**src/rtl/ram_clr.sv**
```systemverilog
// Word-addressed RAM with combinational read, clocked write and a
// zeroing sweep that runs after reset and on request.
module ram_clr #(
  parameter int WIDTH          = 16,
  parameter int ADDR_BITS      = 6,
  parameter bit CLEAR_ON_RESET = 1'b1
) (
  input  logic                 CLK,
  input  logic                 RST_N,
  input  logic [WIDTH-1:0]     in,
  input  logic                 load,
  input  logic [ADDR_BITS-1:0] address,
  input  logic                 clear,
  output logic [WIDTH-1:0]     out,
  output logic                 busy
);

  localparam int DEPTH = 2 ** ADDR_BITS;

  typedef enum logic {
    IDLE,
    CLEAR
  } state_t;

  localparam state_t RST_STATE = CLEAR_ON_RESET ? CLEAR : IDLE;

  state_t               r_state;
  state_t               w_state_nxt;
  logic [ADDR_BITS-1:0] r_cnt;
  logic [ADDR_BITS-1:0] w_cnt_nxt;
  logic [WIDTH-1:0]     r_mem [DEPTH];

  logic                 w_we;
  logic [ADDR_BITS-1:0] w_wa;
  logic [WIDTH-1:0]     w_wd;

  always_ff @(posedge CLK or negedge RST_N) begin
    if (!RST_N) begin
      r_state <= RST_STATE;
      r_cnt   <= '0;
    end else begin
      r_state <= w_state_nxt;
      r_cnt   <= w_cnt_nxt;
    end
  end

  always_comb begin
    w_state_nxt = r_state;
    w_cnt_nxt   = r_cnt;
    unique case (r_state)
      IDLE: begin
        if (clear) begin
          w_state_nxt = CLEAR;
          w_cnt_nxt   = '0;
        end
      end
      CLEAR: begin
        // cnt wraps to zero on the last word of the sweep
        w_cnt_nxt = r_cnt + 1'b1;
        if (&r_cnt) w_state_nxt = IDLE;
      end
      default: begin
        w_state_nxt = IDLE;
        w_cnt_nxt   = '0;
      end
    endcase
  end

  assign busy = (r_state == CLEAR);

  // No writes while reset is held, so an aborted sweep leaves contents alone
  assign w_we = RST_N & (busy | load);
  assign w_wa = busy ? r_cnt : address;
  assign w_wd = busy ? '0 : in;

  always_ff @(posedge CLK) begin
    if (w_we) r_mem[w_wa] <= w_wd;
  end

  always_comb begin
    out = '0;
    if (!busy) out = r_mem[address];
  end

endmodule

```
**config.mk**
```make
export PLATFORM = asap7
export DESIGN_NAME = ram_clr
export DESIGN_NICKNAME = d
export VERILOG_FILES = /design/src/rtl/ram_clr.sv
export SDC_FILE = /design/constraint.sdc
export NUM_CORES = 1
export LEC_CHECK = 0
export BUFFER_PORTS_ARGS = -buffer_cell BUFx2_ASAP7_75t_R
export CAP_MARGIN = 20
export CORE_UTILIZATION = 55
export CORNER = BC
export DETAILED_ROUTE_END_ITERATION = 8
export PLACE_DENSITY = 0.87
export SKIP_CTS_REPAIR_TIMING = 1
export SYNTH_ARGS = -nofsm -noshare
export SYNTH_HDL_FRONTEND = slang
export SYNTH_SLANG_ARGS = --single-unit
```
**constraint.sdc**
```tcl
# times in ps, capacitances in fF
create_clock -name CLK -period 335 [get_ports CLK]
set_input_delay 83.75 -clock CLK [delete_from_list [all_inputs] [get_ports CLK]]
set_output_delay 83.75 -clock CLK [all_outputs]
set_load 2 [all_outputs]
```
# --- After elaboration in Yosys (flattened, before gate mapping) ---
# Memory sizes are Yosys's and may differ from the RTL's.
# Index checks and enable logic that the tools add are counted.
word_totals:
  input_bits: 26
  memories: 1
  mem_bits_rw: 1024
  out_inout_bits: 17
  regBits: 7
classes:
  n_addsub: 1
  n_reduce_logical: 1
  bitwise_logic: 3
  eq_ne: 1
  mux: 10
memory_table:
  columns: ["memory", "depth", "word_bits", "read_ports", "rd_ports_with_merged_regs", "wr", "line", "rtl"]
  rows:
  - ["r_mem", 64, 16, 1, 0, 1, "31", "logic [WIDTH-1:0] r_mem [DEPTH];"]
op_table:
  columns: ["operator", "n"]
  rows:
  - ["$mux 16", 2]
  - ["$mux 6", 2]
  - ["$pmux 6 s2", 1]
  - ["$add 6x1->6 const B", 1]
  - ["$reduce_and 6->1", 1]
  - ["$mux 1", 4]
  - ["$ne 2x2->1 const B", 1]
  - ["$pmux 1 s2", 1]
  - ["$and 1x1->1", 1]
  - ["$not 1->1", 1]
  - ["$or 1x1->1", 1]

# --- Longest topological paths before layout ---
# Gate-level depths: netlist (run 1).
depth:
  word_depth: 4
  depth_mapped: 10

# --- Worst setup path before layout (run 1) ---
# Ideal clock, no wire load.
synth_timing:
  path_type: "input-to-output"
  from: "in address[1]"
  to: "out out[5]"
  cell_stages: 9
  t_required_ps: 251.2
  arrival_time_ps: 261.8
  path_slack_ps: -10.6
  cell_sequence: "BUFx6f -> BUFx12f -> BUFx12f -> BUFx3 -> NAND2x1 -> OA211x2 -> OR5x1 -> OA211x2 -> AO32x1"
synth_between:
  elab_chain_len: 2
synth_rtl:
  columns: ["item", "line", "rtl"]
  rows:
  - ["from (decl)", "12", "input logic [ADDR_BITS-1:0] address,"]
  - ["$mem_v2 64x16", null, null]
  - ["$mux 16", "82", "if (!busy) out = r_mem[address];"]
  - ["to (decl)", "14", "output logic [WIDTH-1:0] out,"]
# No other way between the ends.

# --- Worst setup path after layout (run 1) ---
layout_timing:
  from: "in address[1]"
  to: "out out[2]"
# The elaborated chain is that of the path after synthesis.

==> summary.txt, run 1 <==
Global route
  – Largest net degree at the start of global routing: 53
  – Global-route wire length before repair: 23300 um
  – Overall routing resource usage: 13.0%
  – Vias in the first global route: 41700
  – Global route total overflow: 0

Detailed routing
  – Via count: 48800
  – Routed Antenna Nets: 0
  – Initial DRC Count: ~1300
  – DRC: 0
  – Drt wl/cell: about 2.8 um
  – Mean number of vias per cell: between 8 and 9
  – First-pass detailed-route iteration total: 4
  – Total Wirelength: 16100 um
  – DR WL M3: 7690 um
  – Wl on M2: 5470 um
  – Top Metal Used: M6
  – WL M4: approximately 2600 um

Synth
  – Avg Cell Area, Syn: 0.128 sq um
  – Synth area leaders: DFFHQNx1 43%, NAND2x1 14%, AO21x1 8.5%
  – Warnings from Yosys: 1
  – Compound-gate portion of the synthesized area: 22.8%
  – Xor-xnor portion of the synthesized cell area: 0.0465%
  – Post-synth ARST share: less than 1%
  – Area share of fa/ha/maj cells after synthesis: 0%
  – Yosys cell types: 37
  – Simple-Gate Fraction of Synth Area: 25.8%
  – Cell taking the most area after synthesis: DFFHQNx1
  – Largest family of logic cells by synthesized area: simple AND/OR/NAND/NOR gates
  – Post-synthesis sequential area ratio: a little over two fifths
  – Flops & latches, synth: between 1000 and 1500
  – Yosys top cell area share: a little over two fifths
  – Post-Syn Area: ~690 sq um
  – Syn Inst Count: 5395
  – Ys flop type: DFFHQNx1

Floorplan
  – Row cnt: 130
  – Core area: 1240 sq um
  – Die height: 37.4 um
  – Io pins: 43
  – Chip width: 37.4 um
  – Die area: 1400 sq um
  – Initial core utilization: a little under three fifths

Critical path
  – CP max stage delay: 33 ps
  – Buffers & Inverters on Critical Path: 6
  – Setup CP Type: primary input to output port
  – Crit path max-delay family: compound AO/OA/AOI/OAI gates
  – Worst Path Arrival: 314 ps
  – Worst-path cell chain: BUFx12f, BUFx6f, BUFx4f, BUFx12f, BUFx3, AO21x1, AO32x1, OR4x1, OA211x2, AO32x1, BUFx2
  – Worst-path maximum fanout: 5
  – Slowest stage cell, crit path: OA211x2
  – CP required: ~250 ps
  – Startpoint types: primary input
  – CP Capture Type: output port

Timing
  – Max-slew violation count: 0
  – Final min period: 398 ps
  – Fmax: roughly 2500 MHz
  – Final Hold Fails: 0
  – Final setup margin: -62.8 ps
  – Worst slew margin: 42.6%
  – Final Setup Violations: 16
  – Setup TNS: -910 ps
  – Tightest Pin Transition: 184 ps
  – Tcrit/Tclk final: 119%
  – Skew final: 10.2 ps
  – RSZ-0062 raised after global routing: true

Clock network
  – Num CTS Buffers: 49
  – Sink Count: 1031
  – H-tree Lvls: 2
  – Root Driver: BUFx8
  – TritonCTS clock tree: done
  – Worst-path clk slew: 16 ps
  – Clock Latency Late Sink: 84 ps
  – Deepest clock path buffer count: 3

Placed design
  – Buffers added on ports: 42
  – Placed cell count: 5671
  – RD Place Congestion: 0.603
  – Hpwl dp: approximately 11000 um

Power and ir drop
  – Pwr dens: ~26000 nW/um^2
  – Worst VDD drop: 8.41 mV
  – Leak: 508 nW

Finish
  – Finished Layout Cells: 5829
  – Diode count: 0
  – Fill cells: 5306
  – Fraction of layout instances using a drive strength above 1: 27.9%
  – Final core occ: 60.4%
  – Sequential cell area: about 300 sq um
  – Nets: 5489
  – Area Overhead vs Synth: 8.65%
  – Area of the multi-input gates: 337 sq um

Worst hold path
  – HP Class: primary input to async pin

Run
  – Number of max-cap violations: 0

Status
  – Status: complete, but fails checks
  – Violated checks: negative setup slack
sequential cells by signal (all words and copies together) (netlist names):
register / cells
r_cnt: 6
busy: 1
r_mem: 1024
placed cells by master, fill, tap and decap left out, drive strengths merged:
cell / Yosys / layout
TIEHI: 1 / 7
AO33: 76 / 76
OA21: 431 / 431
OA211: 286 / 286
NAND2: 1072 / 1072
AO32: 46 / 46
NOR2: 587 / 587
AOI21: 7 / 7
DFFASRHQN: 7 / 7
AND5: 4 / 4
OR4: 91 / 91
XOR2: 1 / 1
OR5: 28 / 28
DFFHQN: 1024 / 1024
BUF: 501 / 590
XNOR2: 1 / 1
AND2: 104 / 104
AOI22: 8 / 8
INV: 311 / 324
AND4: 17 / 17
AO222: 4 / 4
AO21: 670 / 670
OR2: 7 / 7
AO221: 1 / 1
OR3: 33 / 33
AND3: 60 / 60
AO22: 9 / 9
OAI21: 8 / 8
routing by layer:
layer / global-route usage (%) / vias to the layer above
M4: 3.59 / 290
M2: 31.6 / 26400
M6: 0 / 0
M3: 26.2 / 3964
M1: - / 18100
M5: 1.91 / 14
M7: 0 / -
Yosys cell counts, types with 60 or more instances:
cell         n
AO33x2      76
NAND2x1   1072
OA211x2    286
OA21x2     431
AND2x2     101
AND3x1      60
AO21x1     670
BUFx3       86
INVx1      308
BUFx2      396
OR4x1       87
DFFHQNx1  1024
NOR2x1     586
logic make-up after synthesis:
kind of cell,after synthesis
AND/OR/NAND/NOR,2003
other,1
buffers and inverters,812
flip-flops,1031
AO/OA/AOI/OAI,1546
XOR/XNOR,2
stage by stage:
stage / hold slack (ps) / power, mW / worst slack, ps / cell area (sq um)
2_1_floorplan: 36.6 / 15.5 / -1.88 / 693
3_3_place_gp: 37.5 / 16.1 / -71.1 / 710
3_5_place_dp: 37.8 / 16.2 / -70.1 / 710
4_1_cts: -7.63 / 19.5 / -70.1 / 732
5_1_grt: 7.98 / 20.1 / -70.3 / 750
6_report: 12.5 / 19.7 / -62.8 / 750
power by group:
part           leakage (nW)  internal [mW]  switching (mW)
Combinational           342           3.70            2.53
Sequential              143           8.35            1.67
Clock                  21.7           1.80            1.64
final cells by class:
class	instances	share of cell area, %
multi-input cells	3551	44.9
clock inverters	12	0.136
repair buffers	511	8.73
well taps	326	1.27
flip-flops and latches	1031	40.2
clock buffers	79	2.83
tie cells	7	0.0408
repair inverters	1	0.0194
inverters	311	1.84
final timing paths:
check,cells after the start,from,end,slack [ps]
worst min register to register,1,r_mem[21][0],r_mem[21][0],38
worst max-delay path,11,address[1],out[2],-63
worst max register to register,8,busy,r_mem[46][15],30
max in group asynchronous,2,RST_N,busy,295
min in group CLK,3,clear,r_cnt[2],37
worst min-delay path,2,RST_N,r_cnt[4],13
No activity file was read; power rests on OpenSTA's default activity.
==> inputs of run 2 (changes only) <==
--- a/config.mk
+++ b/config.mk
@@ -10,7 +10,7 @@
 export CORE_UTILIZATION = 55
 export CORNER = BC
 export DETAILED_ROUTE_END_ITERATION = 8
-export PLACE_DENSITY = 0.87
+export PLACE_DENSITY_LB_ADDON = 0.25
 export SKIP_CTS_REPAIR_TIMING = 1
 export SYNTH_ARGS = -nofsm -noshare
 export SYNTH_HDL_FRONTEND = slang
==> run 2 against run 1 <==
  * The run still ends with negative setup slack unresolved
  * Largest power group unchanged
  * Critical endpoint is now out[3]
  * Largest cell class unchanged
  * Count of clock-buffer cells in the layout grew 9
  * Via count is 2.3% lower
  * Non-clock buffer count up 4
  * Total power up 0.20%
  * Register-to-register slack better by 16 ps
  * Design area down 0.29%
==> summary.txt, run 2 (synthesized netlist as in run 1, its figures left out) <==
Detailed routing
  – Total Wirelength: 16400 um (was 16100 um)
  – First-pass detailed-route iteration total: 7 (was 4)
  – Drt wl/cell: 2.81 um (was 2.77 um)
  – DRC: 0 (unchanged)
  – Initial DRC Count: 1021 (was 1285)
  – Mean number of vias per cell: 8.17 (was 8.37)
  – Via count: 47700 (was 48800)
  – Routed Antenna Nets: 0 (unchanged)
  – DR WL M3: 7730 um (was 7690 um)
  – Wl on M2: 6360 um (was 5470 um)
  – WL M4: 2010 um (was 2600 um)

Critical path
  – Most common cell on crit path: BUFx6f
  – Startpoint types: primary input (unchanged)
  – Setup CP Type: primary input to output port (unchanged)
  – CP required: 251 ps (about the same)
  – Slowest stage cell, crit path: OR5x1 (was OA211x2)
  – Worst-path cell chain: BUFx12f, BUFx6f, NOR2x2, BUFx6f, BUFx6f, AO33x2, OR5x1, OA211x2, AO32x1, BUFx3 (was BUFx12f, BUFx6f, BUFx4f, BUFx12f, BUFx3, AO21x1, AO32x1, OR4x1, OA211x2, AO32x1, BUFx2)
  – Worst-path maximum fanout: 7 (was 5)
  – R2r worst-path depth: 8 (unchanged)
  – CP max stage delay: 39 ps (was 33 ps)
  – Worst Path Arrival: 314 ps (about the same)
  – CP Capture Type: output port (unchanged)

Status
  – Status: complete, but fails checks (unchanged)
  – Violated checks: negative setup slack (unchanged)

Placed design
  – Pre-CTS setup slack: -70.4 ps (was -70.1 ps)
  – RD Place Congestion: 0.600 (was 0.603)
  – Hpwl dp: 11200 um (was 10800 um)
  – Buffers added on ports: 42 (unchanged)
  – Placed cell count: 5716 (was 5671)

Floorplan
  – Die height: 37.4 um (unchanged)
  – Initial core utilization: 55.6% (unchanged)
  – Core area: 1240 sq um (unchanged)
  – Row cnt: 130 (unchanged)
  – Die area: 1400 sq um (unchanged)
  – Io pins: 43 (unchanged)
  – Chip width: 37.4 um (unchanged)

Clock network
  – Root Driver: BUFx8 (unchanged)
  – Clock Latency Late Sink: 83 ps (was 84 ps)
  – Worst-path clk slew: 16 ps (about the same)
  – Sink Count: 1031 (unchanged)
  – H-tree Lvls: 2 (unchanged)
  – Deepest clock path buffer count: 3 (unchanged)
  – Num CTS Buffers: 52 (was 49)
  – TritonCTS clock tree: done (unchanged)

Power and ir drop
  – Pwr dens: 26400 nW/um^2 (was 26300 nW/um^2)
  – Worst VDD drop: 7.65 mV (was 8.41 mV)
  – Leak: 507 nW (was 508 nW)

Global route
  – Largest net degree at the start of global routing: 43 (was 53)
  – Global-route wire length before repair: 23800 um (was 23300 um)
  – Global route total overflow: 0 (unchanged)
  – Vias in the first global route: 41100 (was 41700)
  – Overall routing resource usage: 13.5% (was 13.0%)

Finish
  – Area of the multi-input gates: 337 sq um (about the same)
  – Finished Layout Cells: 5836 (was 5829)
  – Highest-count cells in the layout ignoring fill and taps: 1071 x NAND2x1, 1024 x DFFHQNx1, 670 x AO21x1 (was 1065 x NAND2x1, 1024 x DFFHQNx1, 670 x AO21x1)
  – Biggest register: r_mem (unchanged)
  – Fraction of layout instances using a drive strength above 1: 27.9% (about the same)
  – Nets: 5496 (was 5489)
  – Commonest non-fill, non-tap cell in the layout: NAND2x1 (unchanged)
  – Max reg flops: 1024 (unchanged)
  – Sequential cell area: 301 sq um (unchanged)
  – Diode count: 0 (unchanged)
  – Fill cells: 6333 (was 5306)
  – Area Overhead vs Synth: 8.34% (was 8.65%)

Worst hold path
  – HP Class: primary input to async pin (unchanged)

Timing
  – Tcrit/Tclk final: 119% (about the same)
  – Worst slew margin: 48.9% (was 42.6%)
  – Hold_ws: 13.5 ps (was 12.5 ps)
  – Final setup margin: -62.8 ps (about the same)
  – Final min period: 398 ps (about the same)
  – RSZ-0062 raised after global routing: true (unchanged)
  – Skew final: 10.3 ps (was 10.2 ps)
  – Final Hold Fails: 0 (unchanged)
  – Fmax: 2510 MHz (about the same)
  – Final Setup Violations: 16 (unchanged)
  – Max-slew violation count: 0 (unchanged)
  – Setup TNS: -884 ps (was -910 ps)
  – Tightest Pin Transition: 163 ps (was 184 ps)

Run
  – Number of max-cap violations: 0 (unchanged)
-- run 2: cell count changes in the layout (fill, tap and decap cells not counted), sizes merged --
cell     change
INV          -7
BUF         +13
CKINVDC      +1
-- run 2: report_power, final --
group          total [mW]  switching (mW)  internal, mW
Clock                3.60            1.65          1.94
Sequential           9.99            1.63          8.36
Combinational        6.15            2.46          3.68
-- run 2: per-stage QoR --
step	area, sq um	power, mW	utilization, %
6_report	747	19.7	60.2
5_1_grt	747	20.2	60.2
4_1_cts	740	19.7	59.6
3_5_place_dp	716	16.2	57.7
3_3_place_gp	716	16.1	57.7
2_1_floorplan	693	15.5	-
-- run 2: cell type report --
| type | instances | share of cell area (%) |
|---|---|---|
| Timing Repair Buffer | 515 | 8.33 |
| Clock buffer | 88 | 3.09 |
| Sequential cell | 1031 | 40.3 |
| Tap cell | 326 | 1.27 |
| Tie cell | 7 | 0.0410 |
| Timing Repair inverter | 1 | 0.0117 |
| Multi-Input combinational cell | 3551 | 45.0 |
| Inverter | 311 | 1.84 |
| Clock inverter | 6 | 0.0956 |
-- run 2: layer usage --
metal  track usage (%)  part of all wire [%]
M2                34.0                    39
M3                26.9                    47
M4                3.16                    12
M5                1.77                   1.7
M6                   0                     0
M7                   0                     0
-- run 2: path summary, 6_finish.rpt --
| kind | start | to | slack [ps] |
|---|---|---|---|
| min reg2reg | r_mem[21][0] | r_mem[21][0] | 38 |
| max in group asynchronous | RST_N | busy | 294 |
| min in group CLK | clear | r_cnt[2] | 34 |
| max | address[0] | out[3] | -63 |
| max reg2reg | busy | r_mem[63][12] | 46 |
| min | RST_N | r_cnt[3] | 14 |
-- run 2: worst max-delay path: cells and delay by family --
family          cells  cell delay (ps)
compound gates      3               86
buf+inv             5               77
simple gates        2               57
==> inputs of run 3 (changes only) <==
--- a/config.mk
+++ b/config.mk
@@ -7,6 +7,7 @@
 export LEC_CHECK = 0
 export BUFFER_PORTS_ARGS = -buffer_cell BUFx2_ASAP7_75t_R
 export CAP_MARGIN = 20
+export CORE_ASPECT_RATIO = 0.6
 export CORE_UTILIZATION = 55
 export CORNER = BC
 export DETAILED_ROUTE_END_ITERATION = 8
==> constraint.sdc (replaced) <==
# times in ps, capacitances in fF
create_clock -name CLK -period 410 [get_ports CLK]
set_input_delay 102.5 -clock CLK [delete_from_list [all_inputs] [get_ports CLK]]
set_output_delay 102.5 -clock CLK [all_outputs]
set_load 2 [all_outputs]
==> run 3 against run 2 <==
  * The flow still finishes with violations (negative setup slack)
  * Flip-flop and latch count stayed put
  * Register-to-register slack better by 43 ps
  * Clock power is 9.2% lower
  * Sequential share of layout area is 0.51 points higher
  * Non-clock buffer count is 99 lower
  * Cell count is 3.1% lower
  * Combinational power is 19% lower
  * First-iteration DRC count is 40% higher
  * Design area is 1.2% lower
  * Sequential power is 18% lower
  * Hold slack better by 15 ps
  * Clock skew is 0.21 ps higher
==> summary.txt, run 3 (synthesized netlist as in run 1, its figures left out) <==
Global route
  – Global-route wire length before repair: 24400 um (was 23800 um)
  – Global route total overflow: 0 (unchanged)
  – GR Util M2: 38.4% (was 34.0%)
  – Largest net degree at the start of global routing: 65 (was 43)
  – M4 usage: 4.45% (was 3.16%)
  – Grt M3 use: 24.3% (was 26.9%)
  – Overall routing resource usage: 14.0% (was 13.5%)
  – Vias in the first global route: 39700 (was 41100)
  – Gr busiest metal: M2 (unchanged)

Finish
  – Fraction of layout instances using a drive strength above 1: 26.5% (was 27.9%)
  – Final Instance Area: 738 sq um (was 747 sq um)
  – Highest-count cells in the layout ignoring fill and taps: 1071 x NAND2x1, 1024 x DFFHQNx1, 669 x AO21x1 (was 1071 x NAND2x1, 1024 x DFFHQNx1, 670 x AO21x1)
  – Nets: 5392 (was 5496)
  – Commonest non-fill, non-tap cell in the layout: NAND2x1 (unchanged)
  – Area Overhead vs Synth: 6.99% (was 8.34%)
  – Diode count: 0 (unchanged)
  – Max reg flops: 1024 (unchanged)
  – Fill cells: 6161 (was 6333)
  – Biggest register: r_mem (unchanged)
  – Final core occ: 59.3% (was 60.2%)

Detailed routing
  – Drt wl/cell: 3.04 um (was 2.81 um)
  – Total Wirelength: 17200 um (was 16400 um)
  – Via count: 48400 (was 47700)
  – DRC: 0 (unchanged)
  – Mean number of vias per cell: 8.55 (was 8.17)
  – Routed Antenna Nets: 0 (unchanged)
  – Initial DRC Count: 1434 (was 1021)
  – First-pass detailed-route iteration total: 4 (was 7)

Critical path
  – Startpoint types: primary input (unchanged)
  – Setup CP Type: primary input to output port (unchanged)
  – CP Capture Type: output port (unchanged)
  – Worst Path Arrival: 339 ps (was 314 ps)
  – Worst-path maximum fanout: 23 (was 7)
  – CP required: 308 ps (was 251 ps)

Floorplan
  – Io pins: 43 (unchanged)
  – Core area: 1250 sq um (was 1240 sq um)
  – Die height: 29.4 um (was 37.4 um)
  – Row cnt: 101 (was 130)
  – Chip width: 47.7 um (was 37.4 um)
  – Initial core utilization: 55.4% (was 55.6%)
  – Die area: 1400 sq um (about the same)

Status
  – Status: complete, but fails checks (unchanged)
  – Violated checks: negative setup slack (unchanged)

Placed design
  – RD Place Congestion: 0.611 (was 0.600)
  – Buffers added on ports: 42 (unchanged)
  – Placed cell area: 698 sq um (was 716 sq um)
  – Pre-CTS setup slack: -42.1 ps (was -70.4 ps)
  – Hpwl dp: 11300 um (was 11200 um)

Power and ir drop
  – Worst VDD drop: 7.12 mV (was 7.65 mV)
  – Pwr dens: 22300 nW/um^2 (was 26400 nW/um^2)
  – Leak: 494 nW (was 507 nW)

Clock network
  – TritonCTS clock tree: done (unchanged)
  – Num CTS Buffers: 47 (was 52)
  – Sink Count: 1031 (unchanged)
  – Clock Latency Late Sink: 75 ps (was 83 ps)
  – H-tree Lvls: 2 (unchanged)
  – Deepest clock path buffer count: 3 (unchanged)
  – Worst-path clk slew: 16 ps (about the same)
  – Root Driver: BUFx16f (was BUFx8)

Timing
  – Hold_ws: 28.4 ps (was 13.5 ps)
  – Fmax: 2270 MHz
  – Tcrit/Tclk final: 108%
  – Final Hold Fails: 0 (unchanged)
  – Worst slew margin: 35.0% (was 48.9%)
  – Final setup margin: -31.1 ps (was -62.8 ps)
  – Tightest Pin Transition: 208 ps (was 163 ps)
  – Final min period: ~440 ps
  – Final Setup Violations: 16 (unchanged)
  – Max-slew violation count: 0 (unchanged)
  – RSZ-0062 raised after global routing: true (unchanged)
  – Skew final: 10.5 ps (was 10.3 ps)

Worst hold path
  – HP Class: primary input to async pin (unchanged)

Run
  – Number of max-cap violations: 0 (unchanged)
==> run 3: cell count changes in the layout (fill, tap and decap cells not counted), moves of 3 or more <==
cell,delta
BUFx2,-7
BUFx10,+3
AND2x2,-4
BUFx4f,+13
BUFx6f,-80
BUFx12f,+11
BUFx3,-47
INVx6,+3
BUFx16f,-43
BUFx4,+4
BUFx24,+40
AND2x4,+3
==> run 3: layout make-up <==
class                   instances  area [sq um]  area share [%]
flip-flops and latches       1031           301            40.8
repair inverters                1         0.117          0.0158
tie cells                       7         0.306          0.0415
clock buffers                  81          26.6            3.61
repair buffers                416          51.5            6.98
multi-input cells            3551           337            45.6
inverters                     311          13.8            1.87
well taps                     253          7.38           0.999
clock inverters                 6         0.627          0.0849
==> run 3: worst paths after layout <==
path | start | to | slack [ps] | cells past startpoint
setup / recovery | address[0] | out[4] | -31 | 9
hold / removal | RST_N | r_cnt[0] | 28 | 1
setup reg to reg | busy | r_mem[50][14] | 89 | 9
hold reg to reg | r_mem[21][7] | r_mem[21][7] | 38 | 1
max in group asynchronous | RST_N | busy | 356 | 1
min in group CLK | r_mem[21][7] | r_mem[21][7] | 38 | 1
==> run 3: report_power, final <==
group | switching [mW] | leakage [nW] | internal [mW]
registers | 1.35 | 143 | 6.82
logic | 2.04 | 323 | 2.96
clock network | 1.35 | 27.5 | 1.92
total | 4.74 | 494 | 11.7
==> run 3: per-layer routing <==
metal / vias up / routed length [um]
M1: 17900 / -
M6: 2 / 38
M3: 3691 / 7170
M7: - / 2
M5: 4 / 324
M4: 240 / 2600
M2: 26500 / 7070
==> run 3: critical path, stage by stage <==
cell	delay (ps)
BUFx12f	10
BUFx6f	15
AND2x4	19
BUFx12f	17
OA211x2	39
OR5x1	40
AND5x1	25
AO32x1	29
BUFx3	17
==> run 3: metrics by stage <==
| step | total power, mW | cells | setup TNS [ps] |
|---|---|---|---|
| after global routing | 16.8 | 5657 | -403 |
| after detailed placement | 13.2 | 5519 | -495 |
| after global placement | 13.1 | 5519 | -506 |
| final | 16.4 | 5657 | -405 |
| after CTS | 16.3 | 5606 | -510 |
| after floorplan | 12.6 | 5401 | 0 |
